File: config.mk
export PLATFORM = asap7
export DESIGN_NAME = seven_seg_reader
export DESIGN_NICKNAME = d
export VERILOG_FILES = /design/src/rtl/seven_seg_reader.sv
export SDC_FILE = /design/constraint.sdc
export NUM_CORES = 1
export LEC_CHECK = 0
export BUFFER_PORTS_ARGS = -buffer_cell BUFx4_ASAP7_75t_R
export CAP_MARGIN = 20
export CORE_MARGIN = 1
export CORE_UTILIZATION = 52
export CORNER = WC
export DETAILED_ROUTE_END_ITERATION = 10
export GPL_ROUTABILITY_DRIVEN = 0
export GPL_TIMING_DRIVEN = 0
export PLACE_DENSITY = 0.79
export SYNTH_ARGS = -nofsm -noshare
export SYNTH_HDL_FRONTEND = slang
export SYNTH_SLANG_ARGS = --single-unit
File: constraint.sdc
# times in ps, capacitances in fF
create_clock -name clk -period 685 [get_ports clk]
set_input_delay 102.75 -clock clk [delete_from_list [all_inputs] [get_ports clk]]
set_output_delay 102.75 -clock clk [all_outputs]
set_load 10 [all_outputs]
File: src/rtl/seven_seg_reader.sv
// Reads back a multiplexed active-low 7-segment bus and rebuilds the 16-bit hex word
// once all four digit slots have each held a stable pattern for SETTLE samples.
module seven_seg_reader #(
   parameter int unsigned SETTLE = 4
) (
   input  logic        clk,
   input  logic        rst_n,
   input  logic [6:0]  seg,
   input  logic [3:0]  an,
   output logic [15:0] value,
   output logic [3:0]  blank,
   output logic        err,
   output logic        valid
);

   typedef enum logic [1:0] {IDLE, SETTLING, HELD} state_t;

   localparam logic [7:0] CNT_MAX = 8'(SETTLE);
   localparam logic [7:0] CNT_CAP = 8'(SETTLE - 1);

   state_t      state_q, state_d;
   logic [6:0]  s_seg_q, s_seg_d;
   logic [3:0]  s_an_q, s_an_d;
   logic [7:0]  cnt_q, cnt_d;
   logic [3:0]  seen_q, seen_d;
   logic [15:0] work_q, work_d;
   logic [3:0]  wblank_q, wblank_d;
   logic        scan_err_q, scan_err_d;
   logic [15:0] value_q, value_d;
   logic [3:0]  blank_q, blank_d;
   logic        err_q, err_d;
   logic        valid_q, valid_d;

   logic        changed, legal, capture;
   logic [3:0]  slot_oh, seen_all;
   logic [3:0]  dec_nib;
   logic        dec_blank, dec_bad;

   always_comb begin
      dec_nib   = 4'h0;
      dec_blank = 1'b0;
      dec_bad   = 1'b0;
      unique case (s_seg_d)
         7'h40: dec_nib = 4'h0;
         7'h79: dec_nib = 4'h1;
         7'h24: dec_nib = 4'h2;
         7'h30: dec_nib = 4'h3;
         7'h19: dec_nib = 4'h4;
         7'h12: dec_nib = 4'h5;
         7'h02: dec_nib = 4'h6;
         7'h78: dec_nib = 4'h7;
         7'h00: dec_nib = 4'h8;
         7'h10: dec_nib = 4'h9;
         7'h08: dec_nib = 4'hA;
         7'h03: dec_nib = 4'hB;
         7'h46: dec_nib = 4'hC;
         7'h21: dec_nib = 4'hD;
         7'h06: dec_nib = 4'hE;
         7'h0E: dec_nib = 4'hF;
         7'h7F: dec_blank = 1'b1;
         default: dec_bad = 1'b1;
      endcase
   end

   // Decisions look at the sample being registered this edge, so a dwell of
   // SETTLE samples is captured on its SETTLE-th edge (SETTLE=1 on the first).
   always_comb begin
      s_seg_d  = seg;
      s_an_d   = an;
      changed  = ({s_an_d, s_seg_d} != {s_an_q, s_seg_q});
      slot_oh  = ~s_an_d;
      legal    = $onehot(slot_oh);

      if (changed)             cnt_d = '0;
      else if (cnt_q == CNT_MAX) cnt_d = cnt_q;
      else                     cnt_d = cnt_q + 8'd1;

      capture = legal && (cnt_d == CNT_CAP) && (changed || state_q == SETTLING);

      if (capture)      state_d = HELD;
      else if (changed) state_d = legal ? SETTLING : IDLE;
      else              state_d = state_q;

      work_d     = work_q;
      wblank_d   = wblank_q;
      seen_d     = seen_q;
      scan_err_d = scan_err_q;
      value_d    = value_q;
      blank_d    = blank_q;
      err_d      = err_q;
      valid_d    = 1'b0;
      seen_all   = seen_q | slot_oh;

      if (capture) begin
         for (int unsigned i = 0; i < 4; i++) begin
            if (slot_oh[i]) begin
               work_d[i*4 +: 4] = dec_nib;
               wblank_d[i]      = dec_blank;
            end
         end
         seen_d     = seen_all;
         scan_err_d = scan_err_q | dec_bad;
         if (seen_all == 4'b1111) begin
            value_d    = work_d;
            blank_d    = wblank_d;
            err_d      = scan_err_d;
            valid_d    = 1'b1;
            seen_d     = '0;
            scan_err_d = 1'b0;
         end
      end
   end

   always_ff @(posedge clk or negedge rst_n) begin
      if (!rst_n) begin
         state_q    <= IDLE;
         s_seg_q    <= 7'h7F;
         s_an_q     <= 4'hF;
         cnt_q      <= '0;
         seen_q     <= '0;
         work_q     <= '0;
         wblank_q   <= '0;
         scan_err_q <= 1'b0;
         value_q    <= '0;
         blank_q    <= '0;
         err_q      <= 1'b0;
         valid_q    <= 1'b0;
      end else begin
         state_q    <= state_d;
         s_seg_q    <= s_seg_d;
         s_an_q     <= s_an_d;
         cnt_q      <= cnt_d;
         seen_q     <= seen_d;
         work_q     <= work_d;
         wblank_q   <= wblank_d;
         scan_err_q <= scan_err_d;
         value_q    <= value_d;
         blank_q    <= blank_d;
         err_q      <= err_d;
         valid_q    <= valid_d;
      end
   end

   assign value = value_q;
   assign blank = blank_q;
   assign err   = err_q;
   assign valid = valid_q;

endmodule
File: asap7_excerpts/config.mk
# From asap7/config.mk (excerpt)
# The design's config.mk overrides what is set with ?=.
export DONT_USE_CELLS          = *x1p*_ASAP7* *xp*_ASAP7*
export DONT_USE_CELLS          += SDF* ICG*
export IO_PLACER_H             ?= M4
export IO_PLACER_V             ?= M5
export PLACE_DENSITY ?= 0.60
export MIN_ROUTING_LAYER       ?= M2
export MIN_CLK_ROUTING_LAYER   ?= M4
export MAX_ROUTING_LAYER       ?= M7
File: asap7_excerpts/tech.lef
# From asap7/lef/asap7_tech_1x_201209.lef (excerpt)
LAYER M1
  TYPE ROUTING ;
  DIRECTION VERTICAL ;
  PITCH 0.036 ;
  WIDTH 0.018 ;
END M1
LAYER M2
  TYPE ROUTING ;
  DIRECTION HORIZONTAL ;
  WIDTH 0.018 ;
  PITCH 0.045 0.036 ;
END M2
LAYER M3
  TYPE ROUTING ;
  DIRECTION VERTICAL ;
  PITCH 0.036 ;
  WIDTH 0.018 ;
END M3
LAYER M4
  TYPE ROUTING ;
  DIRECTION HORIZONTAL ;
  PITCH 0.048 ;
  WIDTH 0.024 ;
END M4
LAYER M5
  TYPE ROUTING ;
  DIRECTION VERTICAL ;
  PITCH 0.048 ;
  WIDTH 0.024 ;
END M5
LAYER M6
  TYPE ROUTING ;
  DIRECTION HORIZONTAL ;
  PITCH 0.064 ;
  WIDTH 0.032 ;
END M6
LAYER M7
  TYPE ROUTING ;
  DIRECTION VERTICAL ;
  PITCH 0.064 ;
  WIDTH 0.032 ;
  TYPE ROUTING ;
  DIRECTION VERTICAL ;
END M7
# From asap7/lef/asap7sc7p5t_28_R_1x_220121a.lef (excerpt)
SITE asap7sc7p5t
  CLASS CORE ;
  SIZE 0.054 BY 0.270 ;
END asap7sc7p5t
File: asap7_excerpts/setRC.tcl
# From asap7/setRC.tcl (excerpt)
# kohm/um and fF/um, for estimates until the routed wires are extracted.
set_layer_rc -layer M2 -resistance 4.62311E-02 -capacitance 1.84542E-01
set_layer_rc -layer M3 -resistance 3.63251E-02 -capacitance 1.53955E-01
set_layer_rc -layer M4 -resistance 2.03083E-02 -capacitance 1.89434E-01
set_layer_rc -layer M5 -resistance 1.93005E-02 -capacitance 1.71593E-01
set_layer_rc -layer M6 -resistance 1.18619E-02 -capacitance 1.76146E-01
set_layer_rc -layer M7 -resistance 1.25311E-02 -capacitance 1.47030E-01
set_wire_rc -signal -resistance 3.23151E-02 -capacitance 1.73323E-01
set_wire_rc -clock -resistance 5.13971E-02 -capacitance 1.44549E-01
File: asap7_excerpts/cells.lib
/* Excerpt of the cell library that the flow read, with its values unchanged. It holds, for a
   selection of cell families, the type with the most total area after synthesis (run 1). Some cells
   of the worst setup path after layout (run 1) are included. Delay tables are given for some arcs
   of that path, cut to the rows and columns near its slews and loads. Where several tables fit an
   arc's edges, the slowest sets its delay; tables that set no delay on this path are left out.
   Further tables are examples, with their first few index points only. Units and nominal
   conditions, the same in each file, are given once. Everything else is left out. */
/* asap7/lib/NLDM/asap7sc7p5t_AO_RVT_SS_nldm_211120.lib.gz */
library (asap7sc7p5t_AO_RVT_SS_nldm_211120) {
  delay_model : table_lookup;
  capacitive_load_unit (1,ff);
  leakage_power_unit : "1pW";
  time_unit : "1ps";
  voltage_unit : "1V";
  input_threshold_pct_fall : 50;
  input_threshold_pct_rise : 50;
  nom_temperature : 100;
  nom_voltage : 0.63;
  output_threshold_pct_fall : 50;
  output_threshold_pct_rise : 50;
  slew_lower_threshold_pct_fall : 10;
  slew_lower_threshold_pct_rise : 10;
  slew_upper_threshold_pct_fall : 90;
  slew_upper_threshold_pct_rise : 90;
  operating_conditions (PVT_0P63V_100C) {
    process : 1;
    temperature : 100;
    voltage : 0.63;
  }
  lu_table_template (delay_template_7x7_x1) {
    variable_1 : input_net_transition;
    variable_2 : total_output_net_capacitance;
  }
  cell (AO32x1_ASAP7_75t_R) {
    area : 0.11664;
    pin (Y) {
      direction : output;
      function : "(A1 * A2 * A3) + (B1 * B2)";
      timing () {
        related_pin : "B2";
        timing_sense : positive_unate;
        timing_type : combinational;
        when : "(A1 * A2 * !A3 * B1)";
        cell_fall (delay_template_7x7_x1) {
          index_1 ("20, 40");
          index_2 ("2.88, 5.76");
          values ( \
            "61.1537, 76.3831", \
            "67.6824, 83.0006" \
          );
        }
      }
    }
    pin (A1) {
      direction : input;
      capacitance : 0.466978;
    }
    pin (A2) {
      direction : input;
      capacitance : 0.382854;
    }
    pin (A3) {
      direction : input;
      capacitance : 0.431154;
    }
    pin (B1) {
      direction : input;
      capacitance : 0.415392;
    }
    pin (B2) {
      direction : input;
      capacitance : 0.373094;
    }
  }
}
/* asap7/lib/NLDM/asap7sc7p5t_OA_RVT_SS_nldm_211120.lib.gz */
library (asap7sc7p5t_OA_RVT_SS_nldm_211120) {
  power_lut_template (power_template_7x7_x1) {
    variable_1 : input_transition_time;
    variable_2 : total_output_net_capacitance;
  }
  cell (OA21x2_ASAP7_75t_R) {
    area : 0.10206;
    leakage_power () {
      value : 2495.68;
    }
    pin (Y) {
      direction : output;
      function : "(A1 * B) + (A2 * B)";
      internal_power () {
        related_pin : "B";
        when : "(!A1 * A2)";
        rise_power (power_template_7x7_x1) {
          index_1 ("5, 10");
          index_2 ("1.44, 2.88");
          values ( \
            "0.137654, 0.143701", \
            "0.135728, 0.141562" \
          );
        }
      }
    }
    pin (A1) {
      direction : input;
      capacitance : 0.513005;
    }
    pin (A2) {
      direction : input;
      capacitance : 0.542924;
    }
    pin (B) {
      direction : input;
      capacitance : 0.531608;
    }
  }
}
/* asap7/lib/NLDM/asap7sc7p5t_SEQ_RVT_SS_nldm_220123.lib */
library (asap7sc7p5t_SEQ_RVT_SS_nldm_220123) {
  lu_table_template (delay_template_7x7) {
    variable_1 : input_net_transition;
    variable_2 : total_output_net_capacitance;
  }
  power_lut_template (passive_power_template_7x1) {
    variable_1 : input_transition_time;
  }
  cell (DFFASRHQNx1_ASAP7_75t_R) {
    area : 0.37908;
    leakage_power () {
      value : 4004.39;
    }
    pin (QN) {
      direction : output;
      function : "IQN";
      timing () {
        related_pin : "CLK";
        timing_sense : non_unate;
        timing_type : rising_edge;
        cell_fall (delay_template_7x7) {
          index_1 ("40, 80");
          index_2 ("2.88, 5.76");
          values ( \
            "116.347, 136.878", \
            "127.4, 147.952" \
          );
        }
      }
    }
    pin (CLK) {
      direction : input;
      capacitance : 0.433982;
      internal_power () {
        when : "(!D * !RESETN * !SETN * !QN)";
        rise_power (passive_power_template_7x1) {
          index_1 ("5, 10, 20");
          values ( \
            "0.212268, 0.210696, 0.208206" \
          );
        }
      }
    }
    pin (D) {
      direction : input;
      capacitance : 0.527811;
    }
    pin (RESETN) {
      direction : input;
      capacitance : 0.704025;
    }
    pin (SETN) {
      direction : input;
      capacitance : 1.02641;
    }
    ff (IQN,IQNN) {
      clear : "!SETN";
      clocked_on : "CLK";
      next_state : "!D";
      preset : "!RESETN";
    }
  }
}
/* asap7/lib/NLDM/asap7sc7p5t_SIMPLE_RVT_SS_nldm_211120.lib.gz */
library (asap7sc7p5t_SIMPLE_RVT_SS_nldm_211120) {
  lu_table_template (delay_template_7x7_x1) {
    variable_1 : input_net_transition;
    variable_2 : total_output_net_capacitance;
  }
  cell (NAND2x1_ASAP7_75t_R) {
    area : 0.08748;
    leakage_power () {
      value : 1019.9;
    }
    pin (Y) {
      direction : output;
      function : "(!A) + (!B)";
    }
    pin (A) {
      direction : input;
      capacitance : 0.924899;
    }
    pin (B) {
      direction : input;
      capacitance : 0.924444;
    }
  }
  cell (NOR2x2_ASAP7_75t_R) {
    area : 0.1458;
    pin (Y) {
      direction : output;
      function : "(!A * !B)";
      timing () {
        related_pin : "B";
        timing_sense : negative_unate;
        timing_type : combinational;
        cell_rise (delay_template_7x7_x1) {
          index_1 ("40, 80, 160");
          index_2 ("2.88, 5.76, 11.52");
          values ( \
            "27.0768, 37.1449, 55.6709", \
            "34.1829, 47.7069, 68.4338", \
            "42.6619, 60.8391, 88.4123" \
          );
        }
      }
    }
    pin (A) {
      direction : input;
      capacitance : 1.81013;
    }
    pin (B) {
      direction : input;
      capacitance : 1.92722;
    }
  }
  cell (OR2x2_ASAP7_75t_R) {
    area : 0.08748;
    pin (Y) {
      direction : output;
      function : "(A) + (B)";
      timing () {
        related_pin : "B";
        timing_sense : positive_unate;
        timing_type : combinational;
        cell_fall (delay_template_7x7_x1) {
          index_1 ("40, 80");
          index_2 ("1.44, 2.88, 5.76");
          values ( \
            "45.0362, 50.2291, 58.7949", \
            "54.9314, 60.3567, 69.2034" \
          );
        }
      }
    }
    pin (A) {
      direction : input;
      capacitance : 0.473034;
    }
    pin (B) {
      direction : input;
      capacitance : 0.486821;
    }
  }
}
* Use of the excerpt's cells after synthesis (run 1)
Instances and area:
- DFFASRHQNx1 | count 68, area of all instances 25.777 µm²
- OA21x2 | count 31, area of all instances 3.164 µm²
- NAND2x1 | count 34, area of all instances 2.974 µm²
- OR2x2 | count 7, area of all instances 0.612 µm²
- AO32x1 | count 4, area of all instances 0.467 µm²
- NOR2x2 | count 1, area of all instances 0.146 µm²
- types not in the excerpt (25) | count 238, area of all instances 22.555 µm²
- all cells | count 383, area of all instances 55.696 µm²

* Slew, load and delay along the final worst setup path (run 1)
With extracted wires. A load is pins plus wire; the timer also models wire resistance, so a delay can differ from the table's value at that load.
Start of the path: path type register to register, clock arrival at the launching flip-flop 93.6 ps
Arcs:
- DFFASRHQNx1 | arc CLK -> QN, edges rise -> fall, wire delay to the input 0.0 ps, input transition 44.7 ps, load 5.02 fF, arc delay 132.5 ps
- OR5x1 | arc A -> Y, edges fall -> fall, wire delay to the input 0.6 ps, input transition 83.9 ps, load 2.87 fF, arc delay 93.5 ps
- OR2x2 | arc B -> Y, edges fall -> fall, wire delay to the input 0.4 ps, input transition 50.2 ps, load 2.19 fF, arc delay 50.2 ps
- AO32x1 | arc B2 -> Y, edges fall -> fall, wire delay to the input 0.2 ps, input transition 22.5 ps, load 3.41 fF, arc delay 64.5 ps
- OR4x1 | arc B -> Y, edges fall -> fall, wire delay to the input 0.4 ps, input transition 45.8 ps, load 5.48 fF, arc delay 92.6 ps
- NOR2x2 | arc B -> Y, edges fall -> rise, wire delay to the input 0.5 ps, input transition 72.0 ps, load 6.87 fF, arc delay 49.1 ps
- BUFx6f | arc A -> Y, edges rise -> rise, wire delay to the input 0.6 ps, input transition 68.4 ps, load 12.88 fF, arc delay 50.7 ps
- OA21x2 | arc A2 -> Y, edges rise -> rise, wire delay to the input 1.3 ps, input transition 39.4 ps, load 0.66 fF, arc delay 37.5 ps
End of the path: arrival 668.3 ps, data required time 755.9 ps, path slack 87.6 ps

==> results of run 1 <==
-- metrics by stage --
step / setup WS [ps] / util (%) / power [uW] / hold WS, ps / instances
2_1_floorplan: 134 / - / 88.8 / 59.9 / 450
3_3_place_gp: 70.2 / 60.8 / 93.8 / 82.7 / 560
3_5_place_dp: 68.9 / 60.8 / 94.2 / 82.7 / 560
4_1_cts: 86.7 / 62.3 / 153 / 7.65 / 576
5_1_grt: 71.8 / 62.5 / 157 / 0.0121 / 579
6_report: 87.6 / 62.5 / 152 / 11.8 / 579
-- synthesized netlist by cell type (9+ instances only) --
master | count | area (um2)
XOR2x2_ASAP7_75t_R | 9 | 1.44
BUFx2_ASAP7_75t_R | 15 | 1.09
OA21x2_ASAP7_75t_R | 31 | 3.16
NAND2x1_ASAP7_75t_R | 34 | 2.97
OR3x1_ASAP7_75t_R | 9 | 0.787
DFFASRHQNx1_ASAP7_75t_R | 68 | 25.8
AND3x1_ASAP7_75t_R | 14 | 1.22
INVx1_ASAP7_75t_R | 41 | 1.79
AND2x2_ASAP7_75t_R | 23 | 2.01
AOI21x1_ASAP7_75t_R | 12 | 1.40
AO21x1_ASAP7_75t_R | 23 | 2.01
NOR2x1_ASAP7_75t_R | 23 | 2.01
AND4x1_ASAP7_75t_R | 10 | 1.02
-- power by group through the flow --
stage / Clock (uW) / Combinational [uW] / Sequential, uW
detailed placement: 0 / 22.7 / 71.5
global placement: 0 / 22.3 / 71.5
CTS: 61.1 / 22.7 / 69.3
finish: 60.1 / 23.0 / 69.3
floorplan: 0 / 17.3 / 71.4
global route: 64.0 / 24.2 / 69.3
-- layout make-up --
type | count | area, um2 | area share, %
Sequential cell | 68 | 25.8 | 39.0
Buffer | 25 | 2.38 | 3.59
Timing Repair Buffer | 37 | 3.69 | 5.58
Inverter | 41 | 1.79 | 2.71
Tap cell | 76 | 2.22 | 3.35
Tie cell | 68 | 2.97 | 4.50
Clock buffer | 16 | 1.60 | 2.43
Multi-Input combinational cell | 248 | 25.7 | 38.9
-- kinds of logic (layout without fill, tap and decap cells) --
group | count (synthesis) | count (layout)
xor gates and xnor gates | 22 | 22
buffers and inverters | 66 | 119
DFF | 68 | 68
and+or+nand+nor | 138 | 138
other | 1 | 68
AOI/OAI and AO/OA | 88 | 88
-- routing by layer --
metal	global-route usage, %	part of all wire, %	up-vias
M6	0	0	0
M5	1.92	1.7	0
M3	17.4	52	195
M1	-	-	1437
M4	3.54	11	16
M7	0	0	-
M2	17.1	35	2032
-- state kept, by name, indices dropped and copies added (netlist names) --
name	flops
wblank_q	4
err	1
value	16
seen_q	4
cnt_q	8
work_q	16
scan_err_q	1
s_seg_q	7
s_an_q	4
state_q	2
valid	1
blank	4
-- final timing paths --
path                                            start               endpoint  cells past startpoint
worst max-delay path               cnt_q[0]$_DFF_PN0_   blank[2]$_DFFE_PN0P_                      7
min in group asynchronous                       rst_n  value[11]$_DFFE_PN0P_                      1
worst min register to register  value[12]$_DFFE_PN0P_  value[12]$_DFFE_PN0P_                      1
worst max register to register     cnt_q[0]$_DFF_PN0_   blank[2]$_DFFE_PN0P_                      7
worst min-delay path                           seg[5]   s_seg_q[5]$_DFF_PN1_                      1
max in group asynchronous                       rst_n    s_an_q[0]$_DFF_PN1_                      1
-- timing repair --
action | 4_1_cts | 5_1_grt
hold buffers | 0 | 3
endpoints found under the setup margin | 0 | 0
hold endpoints to repair | 0 | 3
setup buffers | 0 | 0
==> results.md, run 1 <==
Setup path:
- The biggest cell delay along the critical path is ~130 ps.
- The critical path is of the reg -> reg type.
- The endpoint class of the critical path is a flip-flop.
- At the worst endpoint, the required time is 756 ps.
- The slowest stage of the critical path belongs to the cell DFFASRHQNx1_ASAP7_75t_R.
- The combined buffer and inverter count along the critical path is 1.
- The setup check on the worst reg-to-reg path leaves a slack of 88 ps.
- The biggest fanout along the worst timing path is 10.
- The critical path arrival is 668 ps.
- STA classifies the critical path startpoint as a flip-flop.
- Traced cell by cell, the critical path runs through OR5x1 -> OR2x2 -> AO32x1 -> OR4x1 -> NOR2x2 -> BUFx6f -> OA21x2.
- The cell family contributing the most delay on the critical path is simple AND/OR/NAND/NOR gates.

STA:
- The sum of negative setup slack is 0 ps.
- Timing would allow up to 1670 MHz.
- The relative slew slack is 21.6%.
- The final critical path takes up between 80% and 90% of the cycle.
- Setup repair after global routing left no endpoint under its margin.
- The total count of hold-check failures in the final report is 0.
- The clock period could shrink to 597 ps.
- The clock arrives with 8.92 ps of skew.
- Setup violations remaining at the end of the flow were counted as 0.
- At the pin with the least slew margin, the transition time is 251 ps.
- The total count of max-transition violations in the final report is 0.

Power and ir drop:
- For this design the ratio of total power to cell area is 2300 nW/um2.
- The worst-case IR drop observed on VDD is 0.000925 V.
- The register share of total power is ~46%.
- For this design the static power due to leakage is 0.744 uW.
- Of the total power, combinational logic draws roughly 15%.
- The analysis attributes to net switching a power of 43.7 uW.
- The internal power contribution is 108 uW.
- The switching part of the total is 28.7%.
- The clock network power share is 39.4%.

GRT:
- Entering global routing, the biggest net connects 69 pins.
- The first global-routing pass estimated 1.61 mm of wire.
- The via count of the first global-routing pass is roughly 3.6k.
- The total overflow left after global routing is 0.
- In the global route stage, overall resource usage came out at under 10%.

Logic synthesis:
- Counting flops and latches in the post-synthesis netlist gives 68.
- The synthesized-area fraction occupied by ao, oa, aoi and oai cells is 16.9%.
- The main combinational cell family by area after synthesis is simple AND/OR/NAND/NOR gates.
- Averaged over all synthesized cells, the footprint is 0.145 um2.
- The fraction of synthesis flops using an asynchronous set or reset pin is 100%.
- The number of distinct library cells after synthesis is 31.
- Sequential elements use between 40 and 50% of the synthesized area.
- The adder-cell area share of the yosys netlist is 0%.
- The share of synthesized cell area in and, or, nand and nor gates is a little under a quarter.
- The synthesized netlist devotes 6.47% of its cell area to XOR and XNOR gates.
- The yosys synthesis warning count is 1.
- The number of standard cells after synthesis is approximately 380.
- The cell area after synthesis is 55.7 um2.
- The most used flip-flop cell after synthesis is DFFASRHQNx1_ASAP7_75t_R.

Floorplan:
- The initialized floorplan defines 38 standard-cell rows.
- Once the floorplan was initialized, standard cells occupied a little over half of the core.
- The placeable core area is 106 um2.
- The vertical extent of the die is 12.3 um.
- The floorplan step defined a die boundary enclosing 152 um2.
- During I/O placement, the number of pins put on the boundary was 35.
- The overall die width is 12.3 um.

Clocking:
- The clock latency at the later pin of the worst-skew pair is roughly 97 ps.
- The number of buffers created by CTS is 9.
- The number of clock sinks is 68.
- The TritonCTS clock tree is built.
- The clock-pin slew on the worst setup and hold paths is 48 ps.
- The tree is rooted in a BUFx2_ASAP7_75t_R.
- The H-tree was split into 3 levels.
- After clock tree synthesis, the repair step resized 0 gates.
- The maximum clock path buffer count is 2.

Detailed routing:
- In this run the remaining antenna-violating nets after routing total 0.
- The final route contains about 3.7k vias.
- Dividing the detail-routed wire length by the instance count gives about 1.6 um.
- The count of unresolved DRC violations after routing is 0.
- The post-detailed-routing wire length is 943 um.
- The M2 layer wirelength in the final routing is between 300 and 400 um.
- Dividing the detail-routed via count by the number of cells gives 6.36.
- The first-iteration detailed-routing DRC count is 120.
- Detailed routing placed a total of 493 um of wire on M3.
- The routed design uses between 100 and 150 um of M4 wire.
- For this run, the detailed router's first-pass iteration total came to 5.

Flow run:
- The max-capacitance violation count is 0.

Placed design:
- The final HPWL from detailed placement is between 600 and 700 um.
- The number of port buffers is 34.
- Summing all placed instances gives a cell area of roughly 64 um2.

Cells and area:
- In the layout the commonest cells are 68 x DFFASRHQNx1_ASAP7_75t_R, 68 x TIEHIx1_ASAP7_75t_R, 41 x INVx1_ASAP7_75t_R, 34 x NAND2x1_ASAP7_75t_R, 34 x BUFx4_ASAP7_75t_R.
- Counting the fill cells in the layout gives 576.
- Relative to the synthesized area, the layout overhead comes to 18.7%.
- The count of nets after finishing is 511.
- The number of diodes is 0.
- The fraction of final layout cells with drive strength greater than 1 is between 30% and 40%.
- The finished cells cover roughly 66 um2.

Worst hold path:
- The path type of the worst min-delay path is in -> reg.

Outcome:
- The flow ran to the end, and the final reports show no timing, DRC or antenna violations.
No activity file was read; power rests on OpenSTA's default activity.
==> inputs of run 2 (changes only) <==
RECOVER_POWER = 100   (was unset)
==> run 2 against run 1 <==
Net effect:
- the flow now finishes with violations (max-slew violations)
- first-iteration DRC count is 5.0% higher
- critical path depth stayed put
- cell count stayed put
- total power hardly changed
- design area is 1.5% lower
- sequential cell count stayed put
- count of clock-buffer cells in the layout stayed put
- fmax is 3.6% lower
- setup slack worse by 22 ps
- wire length is 0.32% lower
- register-to-register slack worse by 22 ps
- critical path type unchanged
- critical endpoint unchanged
- largest cell class unchanged
- largest power group unchanged
==> results.md, run 2 (same netlist as run 1, synthesis figures left out) <==
Outcome:
- The run finished, with violations left.
- The final reports fail on max-slew violations.

Setup path:
- For this design, the slowest cell found on the critical path is DFFASRHQNx1_ASAP7_75t_R.
- The biggest fanout along the worst timing path is 10.
- The worst setup path is captured at a flip-flop.
- The signal on the critical path passes through OR5x1 -> OR2x2 -> AO32x1 -> OR4x1 -> NOR2x1 -> BUFx6f -> OA21x2.
- For the worst setup path, the data arrival time is 691 ps.
- The combined buffer and inverter count along the critical path is 1.
- The category of the most critical setup path is reg -> reg.
- The element type at the critical path start is a flip-flop.
- At the worst endpoint, the required time is roughly 760 ps.
- The biggest cell delay along the critical path is 130 ps.
- The top cell family by delay on the critical path is simple AND/OR/NAND/NOR gates.

Detailed routing:
- Once detail routing completed, the nets flagged for antenna violations numbered 0.
- The routed length per placed instance is about 1.6 um.
- The via density per instance is 6.32.
- After the first detailed-routing iteration, the DRC count stood at 126.
- Summing over every cut layer, the via total after detailed routing is 3660.
- The count of unresolved DRC violations after routing is 0.
- Summed over all layers, the routed wires come to 940 um.
- The pre-antenna-repair detailed-routing pass consisted of 3 iterations.

Cells and area:
- The multi-input combinational cells in the finished layout cover a total of 25.6 um2.
- The area growth from synthesis to layout is 16.9%.
- The fraction of final layout cells with drive strength greater than 1 is about a third.
- The repair_antennas step left the layout with diodes totalling 0.
- The count of nets after finishing is between 500 and 600.
- After filler insertion, the fill cell instance count of the layout stands at 592.
- Across the whole layout, storage elements account for about 26 um2.
- Leaving out fill and tap cells, the most frequent cells in the layout are 68 x DFFASRHQNx1_ASAP7_75t_R, 68 x TIEHIx1_ASAP7_75t_R, 56 x BUFx2_ASAP7_75t_R, 41 x INVx1_ASAP7_75t_R, 34 x NAND2x1_ASAP7_75t_R.

STA:
- The total count of hold-check failures in the final report is 0.
- The relative slew slack is -48.5%.
- Derived from the worst setup path, the maximum achievable clock frequency is 1610 MHz.
- The worst setup skew after layout is 9.08 ps.
- Setup repair after global routing left no endpoint under its margin.
- Setup violations remaining at the end of the flow were counted as 0.
- The transition at the pin with the smallest max-transition slack is 475 ps.
- The total count of max-transition violations in the final report is 69.
- Of the available clock period, the critical path in the final layout requires 90.5%.
- The sum of negative setup slack is 0 ps.
- The minimum clock period is 620 ps.

Clocking:
- TritonCTS built the clock tree.
- The number of clock sinks is 68.
- The number of buffers created by CTS is 9.
- The post-cts hold buffer count is 0.
- After clock tree synthesis, the setup repair step added 0 buffers.
- After clock tree synthesis, the clock-pin slew on the worst setup and hold paths is 48 ps.
- The number of gates resized after CTS was 0.
- The clock passes through at most 2 buffers.
- The clock latency at the later pin of the worst-skew pair is slightly below 100 ps.
- The CTS root buffer is BUFx2_ASAP7_75t_R.
- The H-tree was split into 3 levels.

Floorplan:
- The number of ports placed on the die boundary is 35.
- The area of the die is between 150 and 200 um2.
- Measured along the y axis, the die boundary spans 12.3 um.
- In this run the horizontal extent of the chip is 12.3 um.
- The initial utilization of the core area, before any placement, comes to 52.6%.
- The floorplan has 38 rows.
- The placeable core area is 106 um2.

Placed design:
- The count of buffers added on input and output ports is 34.
- The final HPWL from detailed placement is ~700 um.

GRT:
- The via count of the first global-routing pass was 3572.
- Global routing used 8.17% of the available tracks.
- Entering global routing, the biggest net connects between 60 and 70 pins.
- Global routing finished with a remaining overflow of 0.
- The wire length of the first global-routing pass is 1.61 mm.

Power and ir drop:
- The areal power density over the cells is 2340 nW/um2.
- VDD sags by at most 0.000922 V.
- In this run the static leakage power is 0.701 uW.
- The overall power is 152 uW.

Worst hold path:
- The path class of the tightest hold or removal check is in -> reg.

Flow run:
- Across the run, the number of max-cap violations was 0.
-- run 2: per-layer routing --
layer	up-vias	wire length (um)	global-route usage, %
M4	16	96	3.54
M5	0	15	1.92
M6	0	0	0
M1	1437	-	-
M7	-	0	0
M3	172	490	17.4
M2	2035	337	17.1
-- run 2: metrics by stage --
stage / hold WS, ps / utilization [%] / cell area, um2 / cells / worst slack [ps]
2_1_floorplan: 59.9 / - / 58.6 / 450 / 134
3_3_place_gp: 82.7 / 60.8 / 64.3 / 560 / 70.2
3_5_place_dp: 82.7 / 60.8 / 64.3 / 560 / 68.9
6_report: 11.9 / 61.5 / 65.1 / 579 / 65.4
4_1_cts: 7.65 / 62.3 / 65.9 / 576 / 86.7
5_1_grt: 0.0121 / 61.5 / 65.1 / 579 / 47.6
-- run 2: where the power goes --
group          internal [uW]  switching [uW]
clock                   29.8            30.2
sequential              68.3           0.862
combinational           9.81            12.6
total                    108            43.7
-- run 2: worst reg2reg max path: stages, from the launching register on --
cell	delay (ps)
DFFASRHQNx1_ASAP7_75t_R	130
OR5x1_ASAP7_75t_R	97
OR2x2_ASAP7_75t_R	51
AO32x1_ASAP7_75t_R	64
OR4x1_ASAP7_75t_R	87
NOR2x1_ASAP7_75t_R	69
BUFx6f_ASAP7_75t_R	60
OA21x2_ASAP7_75t_R	38
-- run 2: final timing paths --
kind / startpoint / end / cells after the start / slack, ps
min in group asynchronous: rst_n / value[11]$_DFFE_PN0P_ / 1 / 111
worst min register to register: value[12]$_DFFE_PN0P_ / value[12]$_DFFE_PN0P_ / 1 / 82
worst min-delay path: seg[5] / s_seg_q[5]$_DFF_PN1_ / 1 / 12
max in group asynchronous: rst_n / s_an_q[0]$_DFF_PN1_ / 1 / 381
worst max-delay path: cnt_q[1]$_DFF_PN0_ / blank[2]$_DFFE_PN0P_ / 7 / 65
worst max register to register: cnt_q[1]$_DFF_PN0_ / blank[2]$_DFFE_PN0P_ / 7 / 65
-- run 2: area by class of cell --
class,count,area share (%)
inverter,41,2.75
timing repair buffer,37,4.63
tap,76,3.40
tie,68,4.57
multi-input combinational,248,39.4
sequential,68,39.6
buffer,25,3.22
clock buffer,16,2.46
==> inputs of run 3 (changes only) <==
CAP_MARGIN = 10   (was 20)
CELL_PAD_IN_SITES_DETAIL_PLACEMENT = 1   (was unset)
CELL_PAD_IN_SITES_GLOBAL_PLACEMENT = 2   (was unset)
CORE_UTILIZATION = 41   (was 52)
PLACE_DENSITY = 0.87   (was 0.79)
TNS_END_PERCENT = 100   (was unset)
==> run 3 against run 2 <==
Net effect:
- the run still ends with max-slew violations unresolved
- cell count is 0.69% higher
- die area rose by 22%
- global-route usage fell by 0.47 points
- register-to-register slack worse by 11 ps
- total power increased by 1.8%
- utilization shrank 12 points
- non-clock buffer count decreased by 3
- sequential cell count did not move
==> results.md, run 3 (same netlist as run 1, synthesis figures left out) <==
Floorplan:
- For this design the top-level I/O count stands at 35.
- The number of rows created at floorplan is 42.
- The area of the die is 186 um2.
- The vertical extent of the die is 13.7 um.
- The initial utilization of the core area, before any placement, comes to 42.3%.
- The core region is 132 um2.
- The floorplan step set the die width to 13.7 um.

Power and ir drop:
- The standby leakage power is ~0.70 uW.
- The switching part of the total is 29.2%.
- Summed over all nets, the switching power comes to 45.2 uW.
- Dividing total power by cell area gives a power density of 2380 nW/um2.
- The clock network power share is 40.2%.
- The design draws roughly 160 uW.
- Combinational cells account for 14.8% of the total power.
- The register share of total power is ~45%.
- The internal portion of the total power is 109 uW.
- VDD sags by at most 0.000894 V.

Clocking:
- The clock passes through at most 2 buffers.
- The clock latency at the later pin of the worst-skew pair is 92 ps.
- In this run the post-CTS setup repair buffer count came out at 0.
- The post-cts hold buffer count is 0.
- The TritonCTS clock tree is built.
- The number of gates resized after CTS was 0.
- The number of H-tree levels is 3.
- The number of clock sinks is 68.
- The clock-pin slew on the worst setup and hold paths is around 33 ps.
- The CTS root buffer is BUFx4_ASAP7_75t_R.
- The number of buffers created by CTS is 9.

Cells and area:
- At the end of the flow the core is filled with cells to 49.5%.
- In the final design database the tool counted ~500 nets.
- The number of diodes is 0.
- Relative to the synthesized area, the layout overhead comes to 16.9%.
- In the final layout, the share of cells above drive strength 1 is 31.5%.
- Fill cells in the final layout number 900.
- The top cell types in the final layout, fill and taps aside, are 68 x DFFASRHQNx1_ASAP7_75t_R, 68 x TIEHIx1_ASAP7_75t_R, 44 x BUFx2_ASAP7_75t_R, 41 x INVx1_ASAP7_75t_R, 34 x NAND2x1_ASAP7_75t_R.

STA:
- Setup repair after global routing left no endpoint under its margin.
- The count of endpoints failing setup in the final report is 0.
- Across the routed clock network, the largest skew measured is 6.05 ps.
- The transition at the pin with the smallest max-transition slack is 495 ps.
- The total count of max-transition violations in the final report was 69.
- The minimum clock period is 630 ps.
- The fmax is 1590 MHz.
- The setup slack after layout is 54.5 ps.
- The worst path uses 92.0% of the clock period.
- Summed over all failing endpoints, the final setup total negative slack is 0 ps.
- The total count of hold-check failures in the final report is 0.
- Headroom to the max-slew limit came out at -54.7%.

Detailed routing:
- The routed design uses 562 um of M3 wire.
- The detail route stage leaves a number of antenna-violating nets equal to 0.
- The via density per instance is approximately 6.5.
- The total via count after detailed routing is 3781.
- The routed length per placed instance is 1.86 um.
- The post-detailed-routing wire length is roughly 1.1 mm.
- The highest layer touched by signal routing is M5.
- The count of unresolved DRC violations after routing is 0.
- The first-iteration detailed-routing DRC count is 77.
- After detailed routing, the wire length on M2 is 434 um.
- In the detailed route, the total length drawn on M4 is roughly 57 um.
- The count of TritonRoute iterations in the first routing pass is 2.

Setup path:
- For this run, the slowest stage of the critical path takes roughly 130 ps.
- The slowest stage of the critical path belongs to the cell DFFASRHQNx1_ASAP7_75t_R.
- The worst endpoint required time is 748 ps.
- The worst register-to-register path has a depth of 7.
- The number of buffers and inverters on the critical path is 1.
- The critical path arrival is 693 ps.
- In this run the worst path has a maximum fanout of 10.
- The worst register-to-register path ends at blank[2]$_DFFE_PN0P_.
- The launching point of the worst reg2reg path is cnt_q[0]$_DFF_PN0_.
- STA classifies the critical path endpoint as a flip-flop.
- The worst register-to-register path has a setup slack of 55 ps.
- Broken down by cell family, the worst path's largest delay share belongs to simple AND/OR/NAND/NOR gates.
- The worst setup path is of the reg -> reg kind.
- Walking the worst path, the cells encountered are OR5x1 -> OR2x2 -> AO32x1 -> OR4x1 -> NOR2x1 -> BUFx6f -> OA21x2.
- The element type at the critical path start is a flip-flop.

Worst hold path:
- Along the worst hold path, the cell count comes to 1.
- The worst hold path belongs to the class in -> reg.
- The worst hold path begins at an[0].
- For hold timing, the worst endpoint is s_an_q[0]$_DFF_PN1_.

GRT:
- The total overflow left after global routing is 0.
- The via count of the first global-routing pass is ~3.7k.
- Entering global routing, the biggest net connects 69 pins.
- In the global route stage, overall resource usage came out at approximately 7.7%.
- The wire length of the first global-routing pass is 1.78 mm.

Flow run:
- Across the run, the number of max-cap violations was 0.

Outcome:
- The final reports fail on max-slew violations.
- The flow ran to the end, but the final reports show violations.

Placed design:
- Input and output buffers added on the ports amount to 34.
- The worst setup slack before clock tree synthesis is 63.8 ps.
- After legalization and detailed placement, the total HPWL measured roughly 780 um.
[run 3: cell count changes in the layout (fill, tap and decap cells not counted), sizes merged]
cell	previous run	this run
BUF	78	73
INV	41	42
[run 3: layer usage]
| layer | global-route usage (%) | up-vias |
|---|---|---|
| M5 | 2.81 | 0 |
| M4 | 1.97 | 31 |
| M3 | 16.2 | 149 |
| M2 | 16.5 | 2172 |
| M1 | - | 1429 |
| M7 | 0 | - |
| M6 | 0 | 0 |
[run 3: cell type report]
| type | instances | area, um2 | area share, % |
|---|---|---|---|
| buffer | 25 | 2.10 | 3.22 |
| tap | 84 | 2.45 | 3.76 |
| sequential | 68 | 25.8 | 39.6 |
| tie | 68 | 2.97 | 4.57 |
| clock buffer | 14 | 1.52 | 2.33 |
| timing repair buffer | 34 | 2.80 | 4.30 |
| multi-input combinational | 248 | 25.6 | 39.4 |
| clock inverter | 1 | 0.0729 | 0.112 |
| inverter | 41 | 1.79 | 2.75 |
[run 3: power by group through the flow]
stage	combinational (uW)	sequential [uW]	clock (uW)
CTS	23.1	69.6	63.5
global placement	22.7	71.5	0
floorplan	17.3	71.4	0
detailed placement	23.0	71.5	0
global route	24.3	69.8	66.5
finish	23.0	69.7	62.4
[run 3: worst max path at each step]
stage | from | end | slack [ps] | cells past startpoint
final | cnt_q[0]$_DFF_PN0_ | blank[2]$_DFFE_PN0P_ | 55 | 7
after global placement | seg[6] | blank[2]$_DFFE_PN0P_ | 66 | 9
after floorplan | cnt_q[0]$_DFF_PN0_ | blank[2]$_DFFE_PN0P_ | 134 | 7
after detailed placement | seg[6] | blank[2]$_DFFE_PN0P_ | 64 | 9
after global routing | cnt_q[0]$_DFF_PN0_ | blank[2]$_DFFE_PN0P_ | 40 | 7
after CTS | cnt_q[0]$_DFF_PN0_ | blank[2]$_DFFE_PN0P_ | 82 | 7
[run 3: metrics by stage]
| step | instance area (um2) | hold slack (ps) | cells |
|---|---|---|---|
| 2_1_floorplan | 58.6 | 59.9 | 450 |
| 5_1_grt | 65.1 | 10.7 | 583 |
| 3_5_place_dp | 64.5 | 83.2 | 568 |
| 4_1_cts | 66.1 | 15.9 | 583 |
| 3_3_place_gp | 64.5 | 82.6 | 568 |
| 6_report | 65.1 | 19.6 | 583 |
[run 3: worst reg2reg max path, stage delays in order (launching register included)]
cell	delay, ps
DFFASRHQNx1_ASAP7_75t_R	130
OR5x1_ASAP7_75t_R	95
OR2x2_ASAP7_75t_R	51
AO32x1_ASAP7_75t_R	65
OR4x1_ASAP7_75t_R	89
NOR2x1_ASAP7_75t_R	72
BUFx6f_ASAP7_75t_R	61
OA21x2_ASAP7_75t_R	38
